## config.mk

```make
export PLATFORM = asap7
export DESIGN_NAME = lfsr_sample_fifo_flat
export DESIGN_NICKNAME = d
export VERILOG_FILES = /design/src/rtl/lfsr_sample_fifo_if.sv /design/src/rtl/lfsr_sample_fifo.sv /design/src/flat_wrapper.sv
export SDC_FILE = /design/constraint.sdc
export NUM_CORES = 1
export LEC_CHECK = 0
export BUFFER_PORTS_ARGS = -buffer_cell BUFx2_ASAP7_75t_R
export CAP_MARGIN = 10
export CORE_AREA = 1 1 20.2 20.4
export CORNER = TC
export DETAILED_ROUTE_END_ITERATION = 8
export DIE_AREA = 0 0 21.2 21.4
export HOLD_SLACK_MARGIN = 2.0
export PLACE_DENSITY = 0.52
export SLEW_MARGIN = 15
export SYNTH_ARGS = -nofsm -noshare
export SYNTH_HDL_FRONTEND = slang
export SYNTH_SLANG_ARGS = --single-unit
```

## constraint.sdc

```tcl
# times in ps, capacitances in fF
create_clock -name clk_i -period 870 [get_ports clk_i]
set_input_delay 0 -clock clk_i [delete_from_list [all_inputs] [get_ports clk_i]]
set_output_delay 0 -clock clk_i [all_outputs]
set_load 0.5 [all_outputs]
```

## src/rtl/lfsr_sample_fifo_if.sv

```systemverilog
// Byte stream carrying serialized LFSR samples to the output pins or host.
// The producer drives byte/valid and the consumer drives ready.
interface lfsr_sample_fifo_if;
  logic [7:0] byte_o;
  logic       valid_o;
  logic       ready_i;

  modport master (output byte_o, output valid_o, input ready_i);
  modport slave  (input byte_o, input valid_o, output ready_i);
endinterface

```

## src/rtl/lfsr_sample_fifo.sv

```systemverilog
// Decimated sampler of the LFSR state with a DEPTH-word FIFO.
// Each word is serialized LSB byte first onto an 8-bit valid/ready stream.
module lfsr_sample_fifo #(
  parameter  int DEPTH = 4,
  localparam int LW    = $clog2(DEPTH)
) (
  input  logic                 clk_i,
  input  logic                 reset_i,
  input  logic                 enable_i,
  input  logic                 clear_i,
  input  logic [7:0]           decim_i,
  input  logic [31:0]          lfsr_state_i,
  lfsr_sample_fifo_if.master   out_if,
  output logic [LW:0]          level_o,
  output logic [7:0]           overflow_cnt_o
);

  localparam logic [LW:0] FULL_LEVEL = (LW+1)'(DEPTH);

  logic [31:0]   mem [DEPTH];
  logic [LW-1:0] wr_ptr;
  logic [LW-1:0] rd_ptr;
  logic [LW:0]   level;
  logic [1:0]    idx;
  logic [7:0]    cnt;
  logic [7:0]    ovf;

  logic        valid;
  logic        advance;
  logic        pop;
  logic        strobe;
  logic        wr;
  logic        drop;
  logic [31:0] head;
  logic [7:0]  byte_sel;

  // clear_i suppresses strobe, pop and byte advance in its cycle
  assign valid   = (level != '0);
  assign advance = valid && out_if.ready_i && !clear_i;
  assign pop     = advance && (idx == 2'd3);
  assign strobe  = enable_i && !clear_i && (cnt >= decim_i);
  assign wr      = strobe && ((level != FULL_LEVEL) || pop);
  assign drop    = strobe && !wr;
  assign head    = mem[rd_ptr];

  always_comb begin
    byte_sel = '0;
    unique case (idx)
      2'd0: byte_sel = head[7:0];
      2'd1: byte_sel = head[15:8];
      2'd2: byte_sel = head[23:16];
      2'd3: byte_sel = head[31:24];
    endcase
  end

  assign out_if.valid_o = valid;
  assign out_if.byte_o  = valid ? byte_sel : '0;
  assign level_o        = level;
  assign overflow_cnt_o = ovf;

  always_ff @(posedge clk_i) begin
    if (wr) mem[wr_ptr] <= lfsr_state_i;
  end

  always_ff @(posedge clk_i or negedge reset_i) begin
    if (!reset_i) begin
      cnt    <= '0;
      wr_ptr <= '0;
      rd_ptr <= '0;
      level  <= '0;
      idx    <= '0;
      ovf    <= '0;
    end else if (clear_i) begin
      cnt    <= '0;
      wr_ptr <= '0;
      rd_ptr <= '0;
      level  <= '0;
      idx    <= '0;
      ovf    <= '0;
    end else begin
      if (!enable_i || strobe) cnt <= '0;
      else                     cnt <= cnt + 8'd1;
      if (wr)      wr_ptr <= wr_ptr + 1'b1;
      if (pop)     rd_ptr <= rd_ptr + 1'b1;
      if (wr && !pop)      level <= level + 1'b1;
      else if (!wr && pop) level <= level - 1'b1;
      // 2-bit index wraps 3 -> 0 on the popping byte
      if (advance) idx <= idx + 2'd1;
      if (drop && (ovf != 8'hFF)) ovf <= ovf + 8'd1;
    end
  end

endmodule

```

## src/flat_wrapper.sv

```systemverilog
// flat-port wrapper written by rule: the top's interface ports become plain ports
module lfsr_sample_fifo_flat 
#(
  parameter  int DEPTH = 4,
  localparam int LW    = $clog2(DEPTH)
)
  (clk_i, reset_i, enable_i, clear_i, decim_i, lfsr_state_i, level_o, overflow_cnt_o, out_if_byte_o, out_if_valid_o, out_if_ready_i);
  lfsr_sample_fifo_if out_if_i ();
  input  logic clk_i;
  input  logic reset_i;
  input  logic enable_i;
  input  logic clear_i;
  input  logic [7:0] decim_i;
  input  logic [31:0] lfsr_state_i;
  output logic [LW:0] level_o;
  output logic [7:0] overflow_cnt_o;
  output wire logic [$bits(out_if_i.byte_o)-1:0] out_if_byte_o;
  output wire logic [$bits(out_if_i.valid_o)-1:0] out_if_valid_o;
  input wire logic [$bits(out_if_i.ready_i)-1:0] out_if_ready_i;
  assign out_if_byte_o = out_if_i.byte_o;
  assign out_if_valid_o = out_if_i.valid_o;
  assign out_if_i.ready_i = out_if_ready_i;
  lfsr_sample_fifo #(.DEPTH(DEPTH)) u_core (.clk_i(clk_i), .reset_i(reset_i), .enable_i(enable_i), .clear_i(clear_i), .decim_i(decim_i), .lfsr_state_i(lfsr_state_i), .out_if(out_if_i), .level_o(level_o), .overflow_cnt_o(overflow_cnt_o));
endmodule
```

# Word level (Yosys, flattened, before mapping)
# Memories as Yosys holds them, arrays and structs flattened.
# Index checks and enable logic that the tools add are counted.
# Widths: inputs -> output; s select.
# op_classes
addsub	7
n_lt_le_gt_ge	1
eq_ne	5
mux	17
reduce_logical	23
# ops
operator	count
$mux 8	5
$pmux 8 s4	1
$add 8x1->8 const B	2
$mux 2	6
$logic_and 1x1->1	10
$mux 3	3
$ge 8x8->1	1
$ne 8x8->1 const B	1
$reduce_bool 2->1	4
$add 2x1->2 const B	3
$reduce_bool 3->1	2
$eq 2x2->1 const B	2
$logic_not 1->1	4
$add 3x1->3 const B	1
$ne 3x3->1 const B	1
$sub 3x1->3 const B	1
$eq 2x1->1 const B	1
$logic_not 2->1	1
$logic_or 1x1->1	2
$mux 1	2
# totals
register_bits	25
ramBits	128
out_inout_bits	20
memories	1
# memory_table
name	depth	word_bits	rd	rd_clocked_by_memory_dff	write_ports	line_no	text
u_core.mem	4	32	1	0	1	lfsr_sample_fifo.sv:20	logic [31:0] mem [DEPTH];

# Longest topological paths before layout
# Gate-level depths: netlist of the first run.
# depth
depth_word	11
mapped_depth	10
mapped_depth_nobuf	7

# Worst setup path after synthesis of the first run
# No wires, ideal clock.
# synth_path
path_type	reg-to-reg
from	register u_core.cnt[5]
to	memory u_core.mem[2][10]
setup_time_ps	17.5
t_arrival_ps	351.0
required_time_ps	852.5
setup_slack_ps	501.5
stages_incl_launch_ff	11
n_path_buf	3
synth_period_minus_slack_ps	368.5
cell_sequence	DFFASRHQNx1 -> AND2x4 -> OR5x1 -> AO21x2 -> AO21x1 -> BUFx6f -> OR4x1 -> BUFx6f -> BUFx12f -> NAND2x1 -> OA21x2
# synth_via
elab_chain_len	5
# synth_rtl
element	line_no	text
start, declared	lfsr_sample_fifo.sv:25	logic [7:0] cnt;
start signal, assigned	lfsr_sample_fifo.sv:82	else cnt <= cnt + 8'd1;
$ge 8x8->1	lfsr_sample_fifo.sv:41	assign strobe = enable_i && !clear_i && (cnt >= decim_i);
$logic_and 1x1->1	lfsr_sample_fifo.sv:41	
$logic_and 1x1->1	lfsr_sample_fifo.sv:42	assign wr = strobe && ((level != FULL_LEVEL) || pop);
$mux 1	lfsr_sample_fifo.sv:62	if (wr) mem[wr_ptr] <= lfsr_state_i;
$mux 1 (not written as such)	lfsr_sample_fifo.sv:62	
end, declared	lfsr_sample_fifo.sv:20	
# No other way between the ends.

# Worst setup path in the final report of the first run
# layout_path
from	register u_core.rd_ptr[1]
to	output out_if_byte_o[7]
# layout_via
elab_chain_len	3
# layout_rtl
element	line_no	text
start, declared	lfsr_sample_fifo.sv:22	logic [LW-1:0] rd_ptr;
start signal, assigned	lfsr_sample_fifo.sv:84	if (pop) rd_ptr <= rd_ptr + 1'b1;
$mem_v2 4x32	-	
$pmux 8 s4	lfsr_sample_fifo.sv:48	unique case (idx)
$mux 8	lfsr_sample_fifo.sv:57	assign out_if.byte_o = valid ? byte_sel : '0;
end, declared	flat_wrapper.sv:17	output wire logic [$bits(out_if_i.byte_o)-1:0] out_if_byte_o;
# No other way between the ends.

==> out/results.txt, run 1 <==
The run finished with clean final reports. The final hold violation count is 0, and the wire length per cell is 1.81 µm. After technology mapping, the gate count stands at 852. The run gives 273 ps as the worst path setup slack after routing.

Data on the critical path is required at its endpoint by 870 ps. Counting the buffers created by CTS gives 17. The final route contains 7837 vias. From left edge to right edge, the die measures 21.2 µm. CTS built an H-tree with a depth of 4. After the first detailed-routing iteration, the DRC count stood at 195.

By area the synthesized netlist is led by DFFHQNx1_ASAP7_75t_R 34%, DFFASRHQNx1_ASAP7_75t_R 8.7%, NAND2x1_ASAP7_75t_R 8.5%, NOR2x1_ASAP7_75t_R 8.4%, AO21x1_ASAP7_75t_R 8.3%. TritonCTS built the clock tree. The DRC violations left was 0; the total negative slack for setup checks was 0 ps. The logs give 1 for the Yosys warning count and 5.13 ps for the clock skew after layout. The number of setup violations in the final report is 0, and the hold-fix buffer count after cts is 174.

The run gives 6.20% as the total routing resource utilization after global routing. Setup repair after global routing left no endpoint under its margin. After detailed routing, the M4 layer carries 150 µm of wire. The core region is 367 µm². The later pin in the worst-skew pair is clocked with a latency of 84 ps.

Sequential elements use 42.9% of the synthesized area. Data arrives at the worst endpoint at 597 ps. In this run, distinct cell masters in the synthesized netlist total 38. The smallest clock period supported by the final layout is computed as 597 ps.

The tools report the power after layout as 471 µW. After detailed placement, the total cell area comes to 115 µm². The final-stage net count was 1130; the clock transition at the registers of the reported paths was 16 ps. The mapped cell area was 109 µm²; the post-CTS setup buffer count was 0. The run gives 7518 as the via count of the first global-routing pass. For flop-to-flop paths, the worst setup slack is 374 ps. The count of placed standard cells including taps is 1033, and the first-pass iteration count of the detailed router is 3. The count of pins over their slew limit was 0; the M3 layer wire length in the routed design was 1050 µm. The finished layout holds 1239 standard cells, fillers aside.

The die span in y came out at 21.4 µm. The count of max-cap constraint violations is 0. In this run the tightest slew margin relative to its limit is 25.1%. Post-synthesis register bit count: 153. Counting every sink on the clock net gives 153. The logs give 0.00148 V for the maximum resistive drop on vdd and 2250 µm for the final routed wirelength across all metal layers. Area share of the leading cell type in the synthesized netlist: 34.2%. The type of the worst setup path was register to output port. The remaining global-route overflow was 0.

The class of the worst hold path was input port to register. For this design the top-level I/O count stands at 65. Cells with a size suffix above 1 make up 38.7% of the layout.

The run gives 107 as the maximum number of pins on one net before global-route repair. The cell type contributing the most total cell area after synthesis is DFFHQNx1_ASAP7_75t_R. The final cycle utilization of the critical path is 68.6%, and the average footprint of a synthesized cell is 0.128 µm². The type of element capturing the critical path is an output port. The mean number of vias per cell is 6.33. The logs give 355 ps for the worst setup slack after placement and 71 for the row count. The number of gates resized after CTS was 0. The first global-routing pass estimated 3630 µm of wire. Number of antenna repair diodes: 0.

The type of element launching the critical path was a register. The detailed placement HPWL is 1390 µm, and the transition at the pin with the smallest max-transition slack is 240 ps. The power density over cell area was 3520 nW/µm². The run gives 0 as the residual antenna-violating net count after detailed routing. The maximum net fanout on the critical path was 34. The longest clock path from root to sink contains 2 buffers. Port buffering added 64 buffers.

The achievable clock frequency is 1680 MHz, and the effective utilization at floorplan is 29.7%. The area growth from synthesis to layout is 22.9%. The finished cells cover 134 µm².

The die covers 454 µm². At the end of routability-driven placement, the weighted congestion stood at 0.534. In this run the static leakage power is 120 nW. In the final routing, the length of wire on M2 measures 1010 µm. The tree is rooted in a BUFx4_ASAP7_75t_R.
-- registers in the layout (all words and copies together) (netlist names) --
name and cells:
u_core.wr_ptr 2, u_core.cnt 8, u_core.level_o 3, u_core.idx 2, u_core.mem 128, u_core.rd_ptr 2, u_core.overflow_cnt_o 8
-- per-layer routing --
metal / up-vias / global-route usage, % / share of wire [%]
M2: 4264 / 14.9 / 45
M1: 3264 / - / -
M6: 0 / 0 / 0
M4: 40 / 2.05 / 6.7
M3: 269 / 11.9 / 47
M5: 0 / 1.44 / 1.8
M7: - / 0 / 0
-- logic make-up after synthesis --
| group | synth area share (%) |
|---|---|
| other cells | 0.0401 |
| simple gates | 26.0 |
| fa+ha+maj | 0.241 |
| xor+xnor | 1.80 |
| buf+inv | 7.91 |
| flops | 42.9 |
| compound gates | 21.1 |
-- cells in the mapped netlist (all sizes together) --
master,number
DFFHQN,128
NAND2,106
NOR2,106
AO21,104
INV,87
OA211,65
BUF,54
OA21,47
OR3,40
AND3,26
DFFASRHQN,25
AND2,15
XNOR2,10
OR2,7
OR4,7
AND4,4
OR5,3
AO221,2
MAJ,2
NOR3,2
OAI21,2
XOR2,2
AO211,1
AO22,1
AO31,1
AO32,1
AOI211,1
NAND3,1
OA22,1
TIEHI,1
-- area by class of cell --
| type | instances | area [µm²] |
|---|---|---|
| timing repair buffer | 244 | 18.0 |
| tie | 25 | 1.09 |
| tap | 142 | 4.14 |
| multi-input combinational | 557 | 53.6 |
| clock inverter | 11 | 2.43 |
| fill | 1873 | 233 |
| inverter | 87 | 3.81 |
| clock buffer | 20 | 4.21 |
| sequential | 153 | 46.8 |
-- report_power, final --
| group | switching [mW] | total (mW) | internal [mW] |
|---|---|---|---|
| clock | 0.0924 | 0.202 | 0.110 |
| sequential | 0.00767 | 0.207 | 0.200 |
| combinational | 0.0253 | 0.0622 | 0.0368 |
| total | 0.125 | 0.471 | 0.346 |
-- metrics by stage --
step           utilization, %  hold WS, ps
2_1_floorplan               -        -21.2
3_3_place_gp             31.2         23.6
3_5_place_dp             31.2         23.6
4_1_cts                  36.5         2.31
5_1_grt                  36.5         2.15
6_report                 36.5         5.23
-- critical path, stage by stage (launching register included) --
cell	delay, ps
DFFASRHQNx1_ASAP7_75t_R	158
INVx1_ASAP7_75t_R	147
OA211x2_ASAP7_75t_R	93
OR3x1_ASAP7_75t_R	29
OA211x2_ASAP7_75t_R	36
OA21x2_ASAP7_75t_R	26
BUFx2_ASAP7_75t_R	19
-- path summary, 6_finish.rpt --
path / cells past startpoint / startpoint / end
max reg2reg: 8 / u_core.idx[0] / u_core.mem[0][4]
min reg2reg: 2 / u_core.mem[2][25] / u_core.mem[2][25]
min in group asynchronous: 6 / reset_i / u_core.overflow_cnt_o[2]
max: 6 / u_core.rd_ptr[1] / out_if_byte_o[7]
max in group asynchronous: 6 / reset_i / u_core.cnt[4]
min: 5 / enable_i / u_core.cnt[5]
-- placed cells by master (no fill, tap or decap), drive strengths merged, types with 3 or more instances in the layout --
| master | n |
|---|---|
| AND2 | 15 |
| AND3 | 26 |
| AND4 | 4 |
| AO21 | 104 |
| BUF | 264 |
| CKINVDC | 6 |
| DFFASRHQN | 25 |
| DFFHQN | 128 |
| INV | 92 |
| NAND2 | 106 |
| NOR2 | 106 |
| OA21 | 47 |
| OA211 | 65 |
| OR2 | 7 |
| OR3 | 40 |
| OR4 | 7 |
| OR5 | 3 |
| TIEHI | 25 |
| XNOR2 | 10 |
Note: power is estimated with default switching activity, not from simulation.
==> run 2: changes to the inputs <==
--- a/config.mk
+++ b/config.mk
@@ -12,7 +12,7 @@
 export DETAILED_ROUTE_END_ITERATION = 8
 export DIE_AREA = 0 0 21.2 21.4
 export HOLD_SLACK_MARGIN = 2.0
-export PLACE_DENSITY = 0.52
+export PLACE_DENSITY = 0.54
 export SLEW_MARGIN = 15
 export SYNTH_ARGS = -nofsm -noshare
 export SYNTH_HDL_FRONTEND = slang
==> constraint.sdc (replaced) <==
# times in ps, capacitances in fF
create_clock -name clk_i -period 540 [get_ports clk_i]
set_input_delay 0 -clock clk_i [delete_from_list [all_inputs] [get_ports clk_i]]
set_output_delay 0 -clock clk_i [all_outputs]
set_load 0.5 [all_outputs]
==> out/results.txt, run 2 (synthesized netlist as in run 1, its figures left out) <==
The flow ran to the end, and the final reports show no timing, DRC or antenna violations. The run gives 87 (was 107) as the maximum number of pins on one net before global-route repair. The clock transition at the registers of the reported paths is 18 ps (was 16 ps). The final routed wirelength across all metal layers is 2210 µm (was 2250 µm). The tools report the headroom to the max-slew limit as 32.8% (was 25.1%).

Class of the worst hold path: input port to async pin (was input port to register). Dividing the final minimum period by the clock period gives 81.0%. The remaining global-route overflow came out at 0 (unchanged).

The buffers plus inverters on the worst setup path was 2 (unchanged). For the total negative slack for setup checks, the log shows 0 ps (unchanged). The reported leakage power was 122 nW (was 120 nW); the final hold violation count was 0 (unchanged). The tools report the residual antenna-violating net count after detailed routing as 0 (unchanged). The power density over cell area is 5580 nW/µm² (was 3520 nW/µm²). The maximum resistive drop on vdd came out at 0.00253 V (was 0.00148 V). Family with the most delay on the worst path: simple AND/OR/NAND/NOR gates (was buffers and inverters).

Most frequent cells in the layout: 244 x BUFx2_ASAP7_75t_R, 128 x DFFHQNx1_ASAP7_75t_R, 106 x NAND2x1_ASAP7_75t_R (was 239 x BUFx2_ASAP7_75t_R, 128 x DFFHQNx1_ASAP7_75t_R, 106 x NAND2x1_ASAP7_75t_R). The total routing resource utilization after global routing is 6.10% (was 6.20%), and the effective utilization at floorplan is 29.7% (unchanged). The mean number of vias per cell was 6.36 (was 6.33); the global-route wire length before repair was 3590 µm (was 3630 µm). The commonest non-fill, non-tap cell in the layout is BUFx2_ASAP7_75t_R (unchanged). The maximum cell stage delay along the critical path was 79 ps (was 158 ps); the clock net sink count was 153 (unchanged).

Most frequent cell on the critical path: AO21x1_ASAP7_75t_R (was OA211x2_ASAP7_75t_R). The minimum period implied by the final worst setup slack is 438 ps, and the count of pins over their slew limit is 0 (unchanged). The final-stage net count is 1140 (was 1130). Clock latency on the worst-skew pair: 85 ps (was 84 ps). The tools report the root cell of the clock tree as BUFx4_ASAP7_75t_R (unchanged). The tools report the detailed placement HPWL as 1390 µm (about the same).

Die span in y: 21.4 µm (unchanged). Setup repair after global routing left no endpoint under its margin. The clock skew after layout is 5.42 ps (was 5.13 ps), and the first-pass iteration count of the detailed router is 4 (was 3). The run gives 4 (unchanged) as the number of H-tree levels. The cell with the largest stage delay on the worst path is DFFASRHQNx1_ASAP7_75t_R (unchanged). The area of the core was 367 µm² (unchanged); the wire length per cell was 1.77 µm (was 1.81 µm).

The flip-flop count of the largest register after layout was 128 (unchanged). The fraction of layout instances using a drive strength above 1 came out at 39.4% (was 38.7%). The type of element launching the critical path was a register (unchanged). The run gives 17 (unchanged) as the clock buffer count from CTS.

The DRC violations left was 0 (unchanged); the transition at the pin with the smallest max-transition slack was 215 ps (was 240 ps). The post-cts repair resize count was 0 (unchanged); the count of max-cap constraint violations was 0 (unchanged). The row count was 71 (unchanged). Largest register by flop count: u_core.mem (unchanged).

The logs give 7951 (was 7837) for the total via count after detailed routing and 619 ps (was 870 ps) for the endpoint required time on the critical path. The type of the worst setup path is register to register (was register to output port). The number of setup violations in the final report is 0 (unchanged), and the worst hold margin is 6.04 ps (was 5.23 ps). Achievable clock frequency: 2290 MHz. Critical path cell sequence: AND2x4 > OR5x1 > AO21x2 > AO21x1 > NOR2x2 > BUFx3 > NOR2x1 > AO21x1 > BUFx2 (was INVx1 > OA211x2 > OR3x1 > OA211x2 > OA21x2 > BUFx2).

Horizontal die dimension: 21.2 µm (unchanged). The number of buffers between clock root and the deepest sink is 2 (unchanged), and the number of antenna repair diodes is 0 (unchanged). The total die area is 454 µm² (unchanged). Type of element capturing the critical path: a register (was an output port).

The number of top-level pins was 65 (unchanged). The arrival time at the worst endpoint was 517 ps (was 597 ps); the via count of the first global-routing pass was 7462 (was 7518). The area growth from synthesis to final layout was 23.8% (was 22.9%); the final weighted congestion of routability-driven global placement was 0.529 (was 0.534).

The maximum net fanout on the critical path was 23 (was 34); the violation count after the first detailed-route iteration was 138 (was 195). TritonCTS built the clock tree. The count of port buffers added during placement was 64 (unchanged).
[run 2: cell types whose count changed in the layout (fill, tap and decap cells not counted), moves of 2 or more]
| cell | previous run | this run |
|---|---|---|
| CKINVDCx6p67_ASAP7_75t_R | 2 | 4 |
| INVx3_ASAP7_75t_R | 3 | 1 |
| BUFx6f_ASAP7_75t_R | 0 | 5 |
| BUFx10_ASAP7_75t_R | 19 | 16 |
| INVx6_ASAP7_75t_R | 2 | 4 |
| BUFx2_ASAP7_75t_R | 239 | 244 |
| CKINVDCx8_ASAP7_75t_R | 0 | 2 |
| CKINVDCx5p33_ASAP7_75t_R | 4 | 0 |
[run 2: layout make-up]
cell class / count / area [µm²]
Timing Repair Buffer: 254 / 19.0
Clock inverter: 14 / 3.18
Inverter: 87 / 3.81
Multi-Input combinational cell: 557 / 53.6
Tap cell: 142 / 4.14
Tie cell: 25 / 1.09
Clock buffer: 18 / 3.48
Sequential cell: 153 / 46.8
Fill cell: 1865 / 232
[run 2: where the power goes]
part	leakage [nW]	total [mW]	internal (mW)	switching (mW)
Clock	7.58	0.319	0.154	0.164
Sequential	31.2	0.330	0.321	0.00916
Combinational	83.0	0.105	0.0607	0.0442
[run 2: worst min-delay path, delay by kind of cell]
family                 cells  cell delay (ps)
buffers and inverters      6              128
[run 2: stage by stage]
stage          util (%)  total power, mW  cells  cell area (µm²)  setup WS [ps]
3_3_place_gp       31.4            0.427   1038              115            130
3_5_place_dp       31.4            0.427   1038              115            125
2_1_floorplan         -            0.399    876              110            172
6_report           36.8            0.754   1250              135            102
4_1_cts            36.7            0.761   1245              135            104
5_1_grt            36.8            0.777   1250              135           88.7
[run 2: path summary, 6_finish.rpt]
| path | from | to | slack (ps) | cells past startpoint |
|---|---|---|---|---|
| max reg2reg | u_core.cnt[5] | u_core.mem[0][27] | 102 | 9 |
| min reg2reg | u_core.mem[2][17] | u_core.mem[2][17] | 66 | 2 |
| max | u_core.cnt[5] | u_core.mem[0][27] | 102 | 9 |
| min | reset_i | u_core.overflow_cnt_o[2] | 6 | 6 |
| min in group clk_i | lfsr_state_i[22] | u_core.mem[1][22] | 7 | 6 |
| max in group asynchronous | reset_i | u_core.rd_ptr[1] | 498 | 6 |
[run 2: per-layer routing]
metal,GRT usage (%),up-vias,routed length [µm]
M4,1.89,39,156
M2,14.4,4365,980
M1,-,3285,-
M3,11.9,262,1030
M7,0,-,0
M6,0,0,0
M5,1.48,0,42
[run 2: timing repair]
| action | CTS | global route |
|---|---|---|
| setup endpoints to repair | 0 | 0 |
| setup buffers | 0 | 0 |
| hold buffers | 175 | 5 |
| endpoints found under the hold margin | 176 | 7 |
==> run 3: changes to the inputs <==
==> constraint.sdc (replaced) <==
# times in ps, capacitances in fF
create_clock -name clk_i -period 380 [get_ports clk_i]
set_input_delay 0 -clock clk_i [delete_from_list [all_inputs] [get_ports clk_i]]
set_output_delay 0 -clock clk_i [all_outputs]
set_load 0.5 [all_outputs]
==> out/results.txt, run 3 (synthesized netlist as in run 1, its figures left out) <==
The tools report the clock latency on the worst-skew pair as 84 ps (was 85 ps). Total area of sequential cells: 46.8 µm² (unchanged). The area of the core is 367 µm² (unchanged), and the clock skew after layout is 4.70 ps (was 5.42 ps). Count of pins over their slew limit: 0 (unchanged). The final weighted congestion of routability-driven global placement is 0.534 (was 0.529).

The fraction of layout instances using a drive strength above 1 came out at 39.7% (was 39.4%). The mean number of vias per cell was 6.34 (was 6.36). The horizontal die dimension is 21.2 µm (unchanged), and the total length of routed M4 wires is 149 µm (was 156 µm). The effective utilization at floorplan came out at 29.7% (unchanged). Setup repair after global routing could not meet its margin everywhere. The number of stages on the worst hold path was 5.

The run gives 3 (was 4) as the first-pass iteration count of the detailed router. The type of the worst setup path was register to output port (was register to register). The type of element launching the critical path is a register (unchanged). The run gives 6.15% (was 6.10%) as the total routing resource utilization after global routing.

The run gives 4.69 ps (was 6.04 ps) as the worst hold margin. The run gives 0.00446 V (was 0.00253 V) as the maximum resistive drop on vdd. The number of buffers between clock root and the deepest sink was 2 (unchanged); the minimum period implied by the final worst setup slack was 371 ps. The clock buffer count from CTS came out at 17 (unchanged). The count of port buffers added during placement came out at 64 (unchanged). The power after layout is 1.12 mW (was 754 µW), and the violation count after the first detailed-route iteration is 127 (was 138). Of the available clock period, the critical path in the final layout requires 97.7%.

The number of H-tree levels came out at 4 (unchanged). The M3 layer wire length in the routed design was 1100 µm (was 1030 µm); the maximum net fanout on the critical path was 17 (was 23). The area used by multi-input combinational logic is 53.6 µm² (unchanged), and the via count of the first global-routing pass is 7444 (was 7462). The maximum number of pins on one net before global-route repair was 68 (was 87).

The class of the worst hold path is input port to register (was input port to async pin). The cell count of the worst reg-to-reg path is 8 (was 9), and the global-route wire length before repair is 3640 µm (was 3590 µm). The run gives 1470 µm (was 1390 µm) as the detailed placement HPWL.

TritonCTS built the clock tree. The remaining global-route overflow is 0 (unchanged). The row count is 71 (unchanged), and the total of fill cells in the finished design is 1859 (was 1865). The achievable clock frequency was 2690 MHz; the count of max-cap constraint violations was 0 (unchanged). The die span in y works out to 21.4 µm (unchanged). Root cell of the clock tree: BUFx4_ASAP7_75t_R (unchanged). For the length of routed wiring on M2, the log shows 1070 µm (was 980 µm). The area growth from synthesis to final layout is 25.8% (was 23.8%), and the clock transition at the registers of the reported paths is 17 ps (was 18 ps).

Startpoint of the worst-slack reg-to-reg timing path: u_core.cnt[5] (unchanged). The residual antenna-violating net count after detailed routing is 0 (unchanged). The power density over cell area is 8180 nW/µm² (was 5580 nW/µm²), and the number of top-level pins is 65 (unchanged). The tools report the type of element capturing the critical path as an output port (was a register). The tools report the final-stage net count as 1147 (was 1140).

The worst hold path begins at clear_i. Largest register by flop count: u_core.mem (unchanged). The logs give 454 µm² (unchanged) for the total die area and 0 (unchanged) for the final hold violation count.

The tools report the clock net sink count as 153 (unchanged). The number of setup violations in the final report was 0 (unchanged); the total via count after detailed routing was 7968 (was 7951). The endpoint required time on the critical path is 380 ps (was 619 ps).

The worst hold path terminates at u_core.overflow_cnt_o[1]. The transition at the pin with the smallest max-transition slack came out at 113 ps (was 215 ps). The logs give 10 ps (was 102 ps) for the slack of the worst reg-to-reg path and 0 (unchanged) for the number of antenna repair diodes.

The headroom to the max-slew limit was 64.6% (was 32.8%). The run gives 2350 µm (was 2210 µm) as the final routed wirelength across all metal layers. The wire length per cell works out to 1.87 µm (was 1.77 µm). Most frequent cells in the layout: 228 x BUFx2_ASAP7_75t_R, 128 x DFFHQNx1_ASAP7_75t_R, 106 x NAND2x1_ASAP7_75t_R (was 244 x BUFx2_ASAP7_75t_R, 128 x DFFHQNx1_ASAP7_75t_R, 106 x NAND2x1_ASAP7_75t_R). The flip-flop count of the largest register after layout is 128 (unchanged).

The DRC violations left came out at 0 (unchanged). The reported leakage power was 130 nW (was 122 nW). The commonest non-fill, non-tap cell in the layout was BUFx2_ASAP7_75t_R (unchanged). The flow ran to the end, and the final reports show no timing, DRC or antenna violations. Startpoint of the worst setup timing path: u_core.rd_ptr[0] (was u_core.cnt[5]). Critical register-to-register path endpoint: u_core.mem[2][3] (was u_core.mem[0][27]). The arrival time at the worst endpoint was 371 ps (was 517 ps).
-- run 3: per-layer routing --
metal	GRT usage [%]	share of wire (%)	vias to the layer above
M1	-	-	3298
M2	15.2	45	4371
M3	11.7	47	267
M4	1.84	6.3	32
M5	1.22	1.4	0
M6	0	0	0
M7	0	0	-
-- run 3: stage by stage --
step | worst slack [ps] | cells | util (%) | setup TNS [ps] | cell area [µm²]
global route | -5.00 | 1256 | 37.3 | -28.5 | 137
detailed placement | 13.5 | 1052 | 31.8 | 0 | 117
floorplan | 11.5 | 876 | - | 0 | 110
finish | 8.78 | 1256 | 37.3 | 0 | 137
global placement | 16.9 | 1052 | 31.8 | 0 | 117
CTS | 5.24 | 1247 | 36.9 | 0 | 135
-- run 3: worst max-delay path: stages, from the launching register on --
cell and delay (ps):
DFFASRHQNx1_ASAP7_75t_R 78, BUFx6f_ASAP7_75t_R 33, BUFx12f_ASAP7_75t_R 28, NAND2x1_ASAP7_75t_R 10, OA211x2_ASAP7_75t_R 35, OR3x1_ASAP7_75t_R 33
AND3x1_ASAP7_75t_R 19, OA21x2_ASAP7_75t_R 24, BUFx2_ASAP7_75t_R 19
-- run 3: where the power goes --
part	internal [mW]	switching (mW)	leakage, nW
Combinational	0.0874	0.0646	90.3
Sequential	0.457	0.0120	31.2
Clock	0.285	0.217	8.72
-- run 3: area by class of cell --
class                           count  area share (%)
Clock buffer                       21            3.50
Clock inverter                     10            1.42
Inverter                           87            2.77
Multi-Input combinational cell    557            39.1
Sequential cell                   153            34.1
Tap cell                          142            3.02
Tie cell                           25           0.797
Timing Repair Buffer              261            15.3
-- run 3: repair_timing --
action                                  in CTS  in global routing
pin swaps                                    0                  0
setup buffers                                0                  2
gates cloned                                 0                  7
endpoints found under the setup margin       3                 23
hold buffers                               164                  0
endpoints found under the hold margin      177                  0
gates resized for setup                      2                 22
-- run 3: worst max-delay path by stage --
stage | end | slack, ps | cells past startpoint
detailed placement | u_core.mem[2][25] | 13 | 8
global route | out_if_byte_o[4] | -5 | 7
global placement | u_core.mem[2][10] | 17 | 8
finish | out_if_byte_o[4] | 9 | 8
CTS | out_if_byte_o[5] | 5 | 7
floorplan | u_core.mem[2][10] | 12 | 10
